===== config.mk =====
export PLATFORM = asap7
export DESIGN_NAME = writeback
export DESIGN_NICKNAME = d
export VERILOG_FILES = /design/src/rtl/writeback.sv
export SDC_FILE = /design/constraint.sdc
export NUM_CORES = 1
export LEC_CHECK = 0
export ABC_AREA = 1
export CAP_MARGIN = 0
export CORE_AREA = 1 1 25.1 15.7
export CORNER = TC
export DETAILED_ROUTE_END_ITERATION = 6
export DIE_AREA = 0 0 26.1 16.7
export DONT_BUFFER_PORTS = 1
export GPL_TIMING_DRIVEN = 0
export PLACE_DENSITY = 0.5
export SLEW_MARGIN = 10
export SYNTH_ARGS = -nofsm -noshare
export SYNTH_HDL_FRONTEND = slang
export SYNTH_SLANG_ARGS = --single-unit

===== constraint.sdc =====
# times in ps, capacitances in fF
create_clock -name clk -period 342 [get_ports clk]
set_input_delay 34.2 -clock clk [delete_from_list [all_inputs] [get_ports clk]]
set_output_delay 34.2 -clock clk [all_outputs]
set_load 5 [all_outputs]

===== src/rtl/writeback.sv =====
// Writeback stage: aligns load data, drives the registered register-file write
// port, and tracks in-flight destination registers so decode can stall on
// RAW/WAW hazards.
module writeback #(
   parameter int unsigned XLEN = 32,
   parameter int unsigned AW   = 5
) (
   input  logic                  clk,
   input  logic                  resetn,
   input  logic                  issue_valid,
   input  logic [AW-1:0]         issue_rs1,
   input  logic [AW-1:0]         issue_rs2,
   input  logic [AW-1:0]         issue_rd,
   output logic                  issue_stall,
   input  logic                  res_valid,
   input  logic [AW-1:0]         res_rd,
   input  logic [XLEN-1:0]       res_data,
   input  logic                  res_load,
   input  logic [2:0]            res_funct3,
   input  logic [1:0]            res_byte,
   output logic                  rd_en,
   output logic [AW-1:0]         rd_addr,
   output logic [XLEN-1:0]       rd_data,
   output logic [(1<<AW)-1:0]    busy
);

   localparam int unsigned NReg = 1 << AW;

   logic            rd_en_q;
   logic [AW-1:0]   rd_addr_q;
   logic [XLEN-1:0] rd_data_q;
   logic [NReg-1:0] busy_q, busy_d;
   logic [XLEN-1:0] aligned;
   logic [7:0]      byte_sel;
   logic [15:0]     half_sel;
   logic            issue_accept;

   // Select the addressed byte/halfword and extend it according to the load type.
   always_comb begin
      byte_sel = 8'h00;
      unique case (res_byte)
         2'd0: byte_sel = res_data[7:0];
         2'd1: byte_sel = res_data[15:8];
         2'd2: byte_sel = res_data[23:16];
         2'd3: byte_sel = res_data[31:24];
         default: byte_sel = res_data[7:0];
      endcase
      // Halfword selection ignores the low address bit.
      half_sel = res_byte[1] ? res_data[31:16] : res_data[15:0];
      aligned  = res_data;
      if (res_load) begin
         case (res_funct3)
            3'b000: aligned = {{(XLEN-8){byte_sel[7]}}, byte_sel};
            3'b100: aligned = {{(XLEN-8){1'b0}}, byte_sel};
            3'b001: aligned = {{(XLEN-16){half_sel[15]}}, half_sel};
            3'b101: aligned = {{(XLEN-16){1'b0}}, half_sel};
            default: aligned = res_data;
         endcase
      end
   end

   // Stall on any pending write to a source or the destination; no bypass.
   always_comb begin
      issue_stall  = issue_valid & (busy_q[issue_rs1] | busy_q[issue_rs2] | busy_q[issue_rd]);
      issue_accept = issue_valid & ~issue_stall & (issue_rd != '0);
   end

   // Scoreboard next state: clear on register-file write, then set on issue so set wins.
   always_comb begin
      busy_d = busy_q;
      if (rd_en_q) begin
         busy_d[rd_addr_q] = 1'b0;
      end
      if (issue_accept) begin
         busy_d[issue_rd] = 1'b1;
      end
      busy_d[0] = 1'b0;
   end

   // Write-port and scoreboard registers; reset drops any result captured this cycle.
   always_ff @(posedge clk) begin
      if (!resetn) begin
         rd_en_q   <= 1'b0;
         rd_addr_q <= '0;
         rd_data_q <= '0;
         busy_q    <= '0;
      end else begin
         busy_q <= busy_d;
         if (res_valid) begin
            rd_en_q   <= (res_rd != '0);
            rd_addr_q <= res_rd;
            rd_data_q <= aligned;
         end else begin
            rd_en_q <= 1'b0;
         end
      end
   end

   assign rd_en   = rd_en_q;
   assign rd_addr = rd_addr_q;
   assign rd_data = rd_data_q;
   assign busy    = busy_q;

endmodule


After elaboration in Yosys (flattened, before gate mapping)

Index checks and enable logic that the tools add are counted.

Bitwise operators: 9
Eq/ne operators: 6
Order comparisons: 6
Reductions and logical operators: 7
Multiplexer cells: 16

Operators by type and width:

| cell                 | number |
|---|---|
| $pmux W32 S4         | 1 |
| $mux W32             | 3 |
| $and A32 B32 Y32     | 1 |
| $not A32 Y32         | 1 |
| $or A32 B32 Y32      | 1 |
| $pmux W8 S4          | 1 |
| $lt A5 B6 Y1 const B | 4 |
| $mux W16             | 1 |
| $bmux W1 S5          | 3 |
| $demux W1 S5         | 2 |
| $ge A5 B1 Y1 const B | 2 |
| $reduce_bool A5 Y1   | 2 |
| $eq A3 B3 Y1 const B | 2 |
| $mux W1              | 5 |
| $eq A2 B2 Y1 const B | 2 |
| $and A1 B1 Y1        | 3 |
| $eq A3 B1 Y1 const B | 1 |
| $logic_not A3 Y1     | 1 |
| $eq A2 B1 Y1 const B | 1 |
| $logic_and A1 B1 Y1  | 2 |
| $logic_not A2 Y1     | 1 |
| $or A1 B1 Y1         | 2 |
| $reduce_and A2 Y1    | 1 |
| $not A1 Y1           | 1 |

Output and inout port bits: 71
Input port bits: 62
Word-level logic and storage cells: 49
Bits in registers: 70

Longest topological paths before layout

Gate-level depths: netlist of run 1.

Depth after elaboration: 9
Gate-level depth with buffers: 14
Depth with buffers taken out: 11

Least setup slack after synthesis of run 1

OpenSTA, ideal clock, no wires.

Kind: register -> register
From: register busy_q[6] (netlist: busy[6])
To: register busy_q[11] (netlist: busy[11])
Required time: 320.5 ps
Cell stages (with the launch flop): 12
Period minus slack after synthesis: 298.7 ps
Arrival time: 277.2 ps
Path slack: 43.3 ps
Setup time: 21.5 ps
Cells stage by stage: DFFHQNx1 -> INVx1 -> NAND2x1 -> AOI21x1 -> OAI21x1 -> AOI21x1 -> OAI21x1 -> NAND3x2 -> NOR2x2 -> BUFx12f -> NAND3x2 -> AOI21x1

Word-level cells in the longest chain between the ends: 9
Elaborated cells between the ends (all ways): 13
Classes of those cells: 7 x mux; 6 x bitwise

Ends and longest elaborated chain:

| item                          | RTL line | text |
|---|---|---|
| from (decl)                   | 32       | `logic [NReg-1:0] busy_q, busy_d;` |
| from (signal assigned)        | 88       | `busy_q <= busy_d;` |
| $bmux W1 S5                   | 64       | `issue_stall = issue_valid & (busy_q[issue_rs1] \| busy_q[issue_rs2] \| busy_q[issue_rd]);` |
| $mux W1 (not written as such) | 64       |  |
| $or A1 B1 Y1                  | 64       |  |
| $or A1 B1 Y1 *                | 64       |  |
| $and A1 B1 Y1 *               | 64       |  |
| $not A1 Y1 *                  | 65       | `issue_accept = issue_valid & ~issue_stall & (issue_rd != '0);` |
| $and A1 B1 Y1 * (2 in a row)  | 65       |  |
| $mux W32 *                    | 74       | `if (issue_accept) begin` |

Every way passes the cells marked *; elsewhere a longest branch is shown, timed or not. The select of a mux whose other input is x is not followed.
A chain may end at the register's enable or synchronous reset.

Worst setup path after layout of run 1

From: register busy_q[20] (netlist: busy[20])
To: output port issue_stall

Word-level cells in the longest chain between the ends: 5
Elaborated cells between the ends (all ways): 9
Classes of those cells: 6 x mux; 3 x bitwise

Ends and longest elaborated chain:

| item                          | RTL line | text |
|---|---|---|
| $bmux W1 S5                   | 64       |  |
| $mux W1 (not written as such) | 64       |  |
| $or A1 B1 Y1                  | 64       |  |
| $or A1 B1 Y1 *                | 64       |  |
| $and A1 B1 Y1 *               | 64       |  |
| to (decl)                     | 14       | `output logic issue_stall,` |

Marked as above.

==> results.toml, run 1 <==
[synthesis]
synth_area_um2 = 86.1
synth_cells = 711
synth.ff_latch_count = 69
synth_compound_area_share_pct = 33.3
ys_seq_area_share_pct = 23.4
yosysWarningCount = 1
synth-adder-area-share_pct = 0
syn_avg_cell_area_um2 = 0.121
synth_comb_area_leader = "compound AO/OA/AOI/OAI gates"
synthesis.nets = 773
synthXorXnorAreaFrac_pct = 0
synthSimpleGateAreaFrac_pct = 30.8
yosysUniqueCellTypes = 33

[power]
powerDensity_nw_per_um2 = 7370
p_leak_nw = 75.7
ir_drop_uv = 2150

[critical_path]
cp.arrival_ps = 294
crit_family = "simple AND/OR/NAND/NOR gates"
cp_data_required_time_ps = 308
cp_cell_sequence = "NOR2x1 > OAI21x1 > AOI21x1 > NOR2x1 > NAND2x2 > NOR2x2 > NAND3x2 > OA21x2"
path_buf_inv = 0
cp-end-kind = "output pin"
cp_max_fo = 5
cpMostUsedCell = "NOR2x1"
slowest_stage = "DFFHQNx1"
crit_type = "flip-flop to output pin"
slowest_delay_ps = 80
crit_path_start_kind = "flip-flop"

[route]
m4_wirelength_um = 227
drtIter0Drc = 102
antenna_left = 0
wl_per_cell_um = 3.00
dr.pass1.iters = 4
drt_wl_total_um = 2580
wl_m2_um = 1310
viasPerCell = 7.62
dr_wl_m3_um = 894
num_vias = 6550
drc = 0

[sta]
fin_crit_sh_pct = 96.1
finClkSkew_ps = 3.54
period_minus_slack_ps = 329
setup_viol = 0
timing.fmax_mhz = 3040
tns_ps = 0
slew_headroom_pct = 63.6
tightest_slew_ps = 116
finalHoldViolCount = 0
slew_viol_final = 0
rsz0062_at_grt = "false"

[global_routing]
grt_busiest_layer = "M2"
overflow = 0
grt_pass1_vias = 5785
grt_util_m2_pct = 20.2
grtUsageTotal_pct = 7.08
grt_pass1_wl_um = 3680
grt_util_m4_pct = 2.83
use_m3_pct = 9.75
grt_max_degree = 15

[clocking]
clock_latency_ps = 57
htreeDepth = 3
cts_sinks = 69
clkSlewWorstSetupHoldPaths_ps = 20
clock_path_buffers = 2
cts_tree = "built"
root_buffer = "BUFx8"
cts_buffers = 9

[cells_and_area]
antenna_cells = 0
final_cell_mix = "INVx1 (107), DFFHQNx1 (69), NOR2x1 (66)"
multiInputGateArea_um2 = 55.2
drive_above_1_share_pct = 29.5
area_growth_pct = 9.55
fill_cells = 1605
final_util_pct = 26.9
layout_commonest_cell = "INVx1"
nNetsFinal = 809
seq_area_um2 = 20.1
finalInstanceArea_um2 = 94.3

[die]
start_util_pct = 24.6
die_x_um = 26.1
coreArea_um2 = 350
rows = 54
io_pins = 133
die_h_um = 16.7
die_area_um2 = 436

[placed_design]
gp_congestion = 0.598
dp_hpwl_um = 2110
place_area_um2 = 89.3
io_buffers = 0

[worst_hold_path]
hp-class = "primary input to flip-flop"

[job]
max_cap_violations = 0

[status]
outcome = "finished, final reports clean"
-- routing by layer --
layer	part of all wire (%)	up-vias
M6	0	0
M2	51	3590
M5	5.7	2
M7	0	-
M1	-	2426
M3	35	400
M4	8.8	132
-- area by class of cell --
class | instances | area share, %
well taps | 108 | 3.34
plain buffers | 50 | 5.42
inverters | 124 | 6.12
clock buffers | 10 | 2.13
tie cells | 1 | 0.0464
clock inverters | 6 | 1.10
multi-input cells | 467 | 58.5
flip-flops and latches | 69 | 21.3
repair buffers | 25 | 1.98
-- tightest hold or removal path: cells and delay by family --
kind            cells  cell delay [ps]
compound gates      1               14
buf+inv             1                7
simple gates        1               17
-- cell usage after synthesis (all sizes together) --
library cell,count,share of area (%)
INV,124,6.5
DFFHQN,69,23
NOR2,68,7.0
AOI21,61,8.3
AO21,51,5.2
AND3,50,5.1
BUF,50,5.9
OAI21,44,6.0
OA21,40,4.7
AND2,34,3.5
NAND3,32,11
OR3,26,2.6
AOI221,22,5.2
NAND2,16,1.8
AOI211,13,2.6
OA211,4,0.54
AO221,2,0.34
AO22,1,0.15
AO32,1,0.14
OA22,1,0.17
OR5,1,0.14
TIELO,1,0.051
-- kinds of logic after synthesis --
group,count (synthesis)
flops,69
simple gates,227
other cells,1
compound gates,240
buf+inv,174
-- path summary, 6_finish.rpt --
path | start | cells after the start | slack, ps | endpoint
max reg2reg | busy[2]$_SDFF_PN0_ | 11 | 28 | busy[25]$_SDFF_PN0_
max | busy[20]$_SDFF_PN0_ | 8 | 13 | issue_stall
min | res_data[18] | 3 | 3 | rd_data[2]$_SDFFE_PN0P_
min reg2reg | rd_data[28]$_SDFFE_PN0P_ | 1 | 61 | rd_data[28]$_SDFFE_PN0P_
-- stage by stage --
stage          instances  power [W]  hold slack (ps)  setup WS [ps]
6_report             860   0.000695             2.51           13.3
5_1_grt              860   0.000717             1.60         0.0397
4_1_cts              857   0.000700            0.255          0.760
3_5_place_dp         819   0.000454             45.3           15.5
3_3_place_gp         819   0.000454             45.3           16.5
2_1_floorplan        711   0.000432             44.9           43.3
-- registers in the layout, indices dropped and copies added (netlist names) --
register / count
rd_en: 1
rd_data: 32
busy: 31
rd_addr: 5
-- where the power goes --
part,internal [W],switching (W)
clock,0.000130,0.000114
combinational,0.0000632,0.000129
sequential,0.000251,0.00000867
total,0.000443,0.000251
-- timing repair --
action / 4_1_cts / 5_1_grt
pin swaps: 0 / 1
resized for setup: 8 / 3
setup endpoints to repair: 1 / 1
hold buffers: 22 / 0
setup buffers: 0 / 3
hold endpoints to repair: 15 / 0
No activity file was read; power rests on OpenSTA's default activity.
==> run 2, diff against run 1 <==
--- a/config.mk
+++ b/config.mk
@@ -13,7 +13,7 @@
 export DIE_AREA = 0 0 26.1 16.7
 export DONT_BUFFER_PORTS = 1
 export GPL_TIMING_DRIVEN = 0
-export PLACE_DENSITY = 0.5
+export PLACE_DENSITY = 0.51
 export SLEW_MARGIN = 10
 export SYNTH_ARGS = -nofsm -noshare
 export SYNTH_HDL_FRONTEND = slang
==> constraint.sdc (replaced) <==
# times in ps, capacitances in fF
create_clock -name clk -period 293 [get_ports clk]
set_input_delay 29.3 -clock clk [delete_from_list [all_inputs] [get_ports clk]]
set_output_delay 29.3 -clock clk [all_outputs]
set_load 5 [all_outputs]
==> results.toml, run 2 (synthesis gave the netlist of run 1 again) <==
[sta]
slew_headroom_pct = 66.2
timing.fmax_mhz = 3100
finalHoldViolCount = 0
setup_ws_ps = -29.6
tns_ps = -762
slew_viol_final = 0
finClkSkew_ps = 4.42
fin_crit_sh_pct = 110
rsz0062_at_grt = "true"
tightest_slew_ps = 108
period_minus_slack_ps = 323
hold_ws_ps = 4.48
setup_viol = 32

[cells_and_area]
drive_above_1_share_pct = 30.9
fill_cells = 1594
final_util_pct = 27.3
area_growth_pct = 11.1
final_cell_mix = "INVx1 (107), DFFHQNx1 (68), NOR2x1 (66)"
layout_commonest_cell = "INVx1"
nNetsFinal = 824
antenna_cells = 0
largest_reg_flops = 32

[critical_path]
slowest_delay_ps = 71
cpMostUsedCell = "OAI21x1"
cp_data_required_time_ps = 337
cp_max_fo = 5
slowest_stage = "DFFHQNx1"
crit_type = "flip-flop to flip-flop"
cp-end-kind = "flip-flop"
cp.arrival_ps = 366
crit_path_start_kind = "flip-flop"
cp_cell_sequence = "INVx2 > OAI21x1 > NOR2x1 > OAI21x1 > AOI21x1 > OAI21x1 > NAND3x2 > BUFx6f > NOR2x2 > BUFx6f > BUFx12f > NAND3x2 > AOI21x1"

[worst_hold_path]
hp-class = "primary input to flip-flop"

[die]
die_h_um = 16.7
die_x_um = 26.1
coreArea_um2 = 350
io_pins = 133
die_area_um2 = 436
rows = 54
start_util_pct = 24.6

[route]
viasPerCell = 7.67
drc = 0
wl_per_cell_um = 2.99
drt_wl_total_um = 2610
drtIter0Drc = 130
dr.pass1.iters = 4
num_vias = 6704
antenna_left = 0

[clocking]
clock_latency_ps = 57
cts_sinks = 69
cts_tree = "built"
cts_buffers = 9
root_buffer = "BUFx8"
htreeDepth = 3
clock_path_buffers = 2
clkSlewWorstSetupHoldPaths_ps = 17

[global_routing]
overflow = 0
grtUsageTotal_pct = 7.22
grt_pass1_wl_um = 3750
grt_max_degree = 13
grt_pass1_vias = 6023

[placed_design]
io_buffers = 0
dp_hpwl_um = 2100
pre_cts_ws_ps = -27.2
gp_congestion = 0.576

[status]
violations = "setup timing"
outcome = "complete, but fails checks"

[job]
max_cap_violations = 0

[power]
powerDensity_nw_per_um2 = 8510
total_power_w = 0.000814
p_leak_nw = 78.5
ir_drop_uv = 3070
run 2: worst max-delay path, delay by kind of cell, from the launching register on:
kind / cells / cell delay (ps)
simple gates: 4 / 56
flops: 1 / 71
compound gates: 5 / 84
buf+inv: 4 / 92
run 2: area by class of cell:
type | count | area, um2 | share of cell area [%]
Buffer | 50 | 5.12 | 5.35
Clock buffer | 11 | 2.08 | 2.18
Clock inverter | 4 | 0.365 | 0.381
Inverter | 124 | 5.77 | 6.03
Multi-Input combinational cell | 467 | 55.2 | 57.7
Sequential cell | 69 | 20.1 | 21.0
Tap cell | 108 | 3.15 | 3.29
Tie cell | 1 | 0.0437 | 0.0457
Timing Repair Buffer | 40 | 3.79 | 3.96
run 2: per-layer routing:
layer | vias to the layer above | GRT usage, % | wire length (um)
M7 | - | 0 | 0
M6 | 0 | 0 | 0
M5 | 2 | 2.63 | 150
M4 | 132 | 2.57 | 218
M3 | 439 | 10.9 | 986
M2 | 3675 | 19.7 | 1260
M1 | 2456 | - | -
run 2: metrics by stage:
step	cell area, um2	instances
6_report	95.7	874
5_1_grt	95.7	874
4_1_cts	95.7	873
3_5_place_dp	89.3	819
3_3_place_gp	89.3	819
2_1_floorplan	86.2	711
run 2: final timing paths:
kind / depth (start not counted) / slack [ps] / startpoint / endpoint
setup / recovery: 13 / -30 / busy[2]$_SDFF_PN0_ / busy[21]$_SDFF_PN0_
hold / removal: 3 / 4 / res_data[3] / rd_data[3]$_SDFFE_PN0P_
setup reg to reg: 13 / -30 / busy[2]$_SDFF_PN0_ / busy[21]$_SDFF_PN0_
hold reg to reg: 1 / 61 / rd_data[23]$_SDFFE_PN0P_ / rd_data[23]$_SDFFE_PN0P_
run 2: repair_timing:
| item | CTS | global route |
|---|---|---|
| hold buffers | 27 | 1 |
| setup buffers | 9 | 1 |
| pin swaps | 31 | 15 |
| cloned | 3 | 0 |
| setup endpoints to repair | 31 | 32 |
| resized for setup | 19 | 2 |
| hold endpoints to repair | 21 | 1 |
run 2: power by group:
part	switching, W	leakage, nW	internal (W)
Sequential	0.00000993	15.5	0.000293
Combinational	0.000154	59.7	0.0000884
Clock	0.000120	3.37	0.000149
==> run 3, diff against run 2 <==
--- a/config.mk
+++ b/config.mk
@@ -6,7 +6,6 @@
 export NUM_CORES = 1
 export LEC_CHECK = 0
 export ABC_AREA = 1
-export CAP_MARGIN = 0
 export CORE_AREA = 1 1 25.1 15.7
 export CORNER = TC
 export DETAILED_ROUTE_END_ITERATION = 6
@@ -14,6 +13,7 @@
 export DONT_BUFFER_PORTS = 1
 export GPL_TIMING_DRIVEN = 0
 export PLACE_DENSITY = 0.51
+export SKIP_CTS_REPAIR_TIMING = 1
 export SLEW_MARGIN = 10
 export SYNTH_ARGS = -nofsm -noshare
 export SYNTH_HDL_FRONTEND = slang
==> results.toml, run 3 (synthesis gave the netlist of run 1 again) <==
[status]
outcome = "complete, but fails checks"
violations = "setup timing"

[critical_path]
crit_end = "issue_stall"
cp_data_required_time_ps = 264
crit_path_start = "busy[11]$_SDFF_PN0_"
rrSetupSlack_ps = -25
cp-end-kind = "output pin"
cp_cell_sequence = "INVx2 > NAND2x1 > AOI21x1 > OAI21x1 > AOI21x1 > OAI21x1 > NAND3x2 > OA21x2"
crit_path_start_kind = "flip-flop"
regToRegEndpoint = "busy[22]$_SDFF_PN0_"
reg2regPathDepth = 12
slowest_delay_ps = 70
crit_type = "flip-flop to output pin"
cp.arrival_ps = 295
reg2reg_from = "busy[2]$_SDFF_PN0_"
cp_max_fo = 4
slowest_stage = "DFFHQNx1"

[cells_and_area]
multiInputGateArea_um2 = 55.2
final_cell_mix = "INVx1 (107), DFFHQNx1 (69), NOR2x1 (66)"
drive_above_1_share_pct = 30.4
final_util_pct = 27.1
area_growth_pct = 10.4
finalInstanceArea_um2 = 95.0
seq_area_um2 = 20.1
nNetsFinal = 820
layout_commonest_cell = "INVx1"
antenna_cells = 0
fill_cells = 1589
largest_reg_flops = 32

[placed_design]
gp_congestion = 0.576
dp_hpwl_um = 2100
place_area_um2 = 89.3
pre_cts_ws_ps = -27.2
io_buffers = 0

[route]
dr_wl_m3_um = 981
viasPerCell = 7.67
wl_m2_um = 1260
drt_wl_total_um = 2610
drc = 0
drtIter0Drc = 137
wl_per_cell_um = 2.99
m4_wirelength_um = 219
num_vias = 6673
antenna_left = 0
dr.pass1.iters = 4

[sta]
setup_ws_ps = -30.9
timing.fmax_mhz = 3090
rsz0062_at_grt = "true"
finClkSkew_ps = 4.54
slew_headroom_pct = 66.4
tightest_slew_ps = 107
slew_viol_final = 0
setup_viol = 32
hold_ws_ps = 2.70
fin_crit_sh_pct = 111
period_minus_slack_ps = 324
finalHoldViolCount = 0

[job]
max_cap_violations = 0

[power]
p_leak_nw = 77.2
powerDensity_nw_per_um2 = 8520
total_power_w = 0.000810
ir_drop_uv = 3440

[clocking]
cts_sinks = 69
root_buffer = "BUFx8"
clock_path_buffers = 2
clkSlewWorstSetupHoldPaths_ps = 18
clock_latency_ps = 58
htreeDepth = 3
cts_buffers = 9
cts_tree = "built"

[die]
die_area_um2 = 436
die_x_um = 26.1
die_h_um = 16.7
start_util_pct = 24.6
coreArea_um2 = 350
rows = 54
io_pins = 133

[global_routing]
grtUsageTotal_pct = 7.06
grt_pass1_vias = 5809
grt_pass1_wl_um = 3650
overflow = 0
grt_max_degree = 13

[worst_hold_path]
hp-class = "primary input to flip-flop"
==> run 3: cell type report <==
class / instances / area share [%]
multi-input combinational: 467 / 58.1
sequential: 69 / 21.2
inverter: 124 / 6.07
buffer: 50 / 5.38
timing repair buffer: 36 / 3.33
tap: 108 / 3.31
clock buffer: 11 / 2.19
clock inverter: 4 / 0.383
tie: 1 / 0.0460
==> run 3: critical path, delay by kind of cell (launching register included) <==
kind,cells,cell delay [ps]
and+or+nand+nor,2,37
buffers and inverters,1,31
DFF,1,70
AOI/OAI and AO/OA,5,98
==> run 3: stage by stage <==
stage                     setup TNS [ps]  cells
after CTS                           -799    834
after global placement              -824    819
final                               -598    870
after detailed placement            -828    819
after floorplan                        0    711
after global routing                -911    870
==> run 3: report_power, final <==
part | internal (W) | switching [W] | total (W)
Clock | 0.000149 | 0.000120 | 0.000269
Combinational | 0.0000849 | 0.000153 | 0.000238
Sequential | 0.000293 | 0.00000997 | 0.000303
==> run 3: metal layers <==
metal,global-route usage [%],vias up
M2,19.0,3655
M7,0,-
M4,2.80,130
M1,-,2445
M3,10.6,441
M6,0,0
M5,2.66,2
==> run 3: worst min-delay path by stage <==
stage / end / start / slack, ps / depth (start not counted)
global route: rd_addr[1]$_SDFFE_PN0P_ / resetn / 0.5 / 3
detailed placement: rd_addr[1]$_SDFFE_PN0P_ / res_rd[1] / 41 / 1
finish: rd_data[2]$_SDFFE_PN0P_ / res_data[18] / 3 / 3
floorplan: rd_addr[0]$_SDFFE_PN0P_ / res_rd[0] / 40 / 1
CTS: rd_addr[3]$_SDFFE_PN0P_ / res_rd[3] / -23 / 1
global placement: rd_addr[1]$_SDFFE_PN0P_ / res_rd[1] / 41 / 1
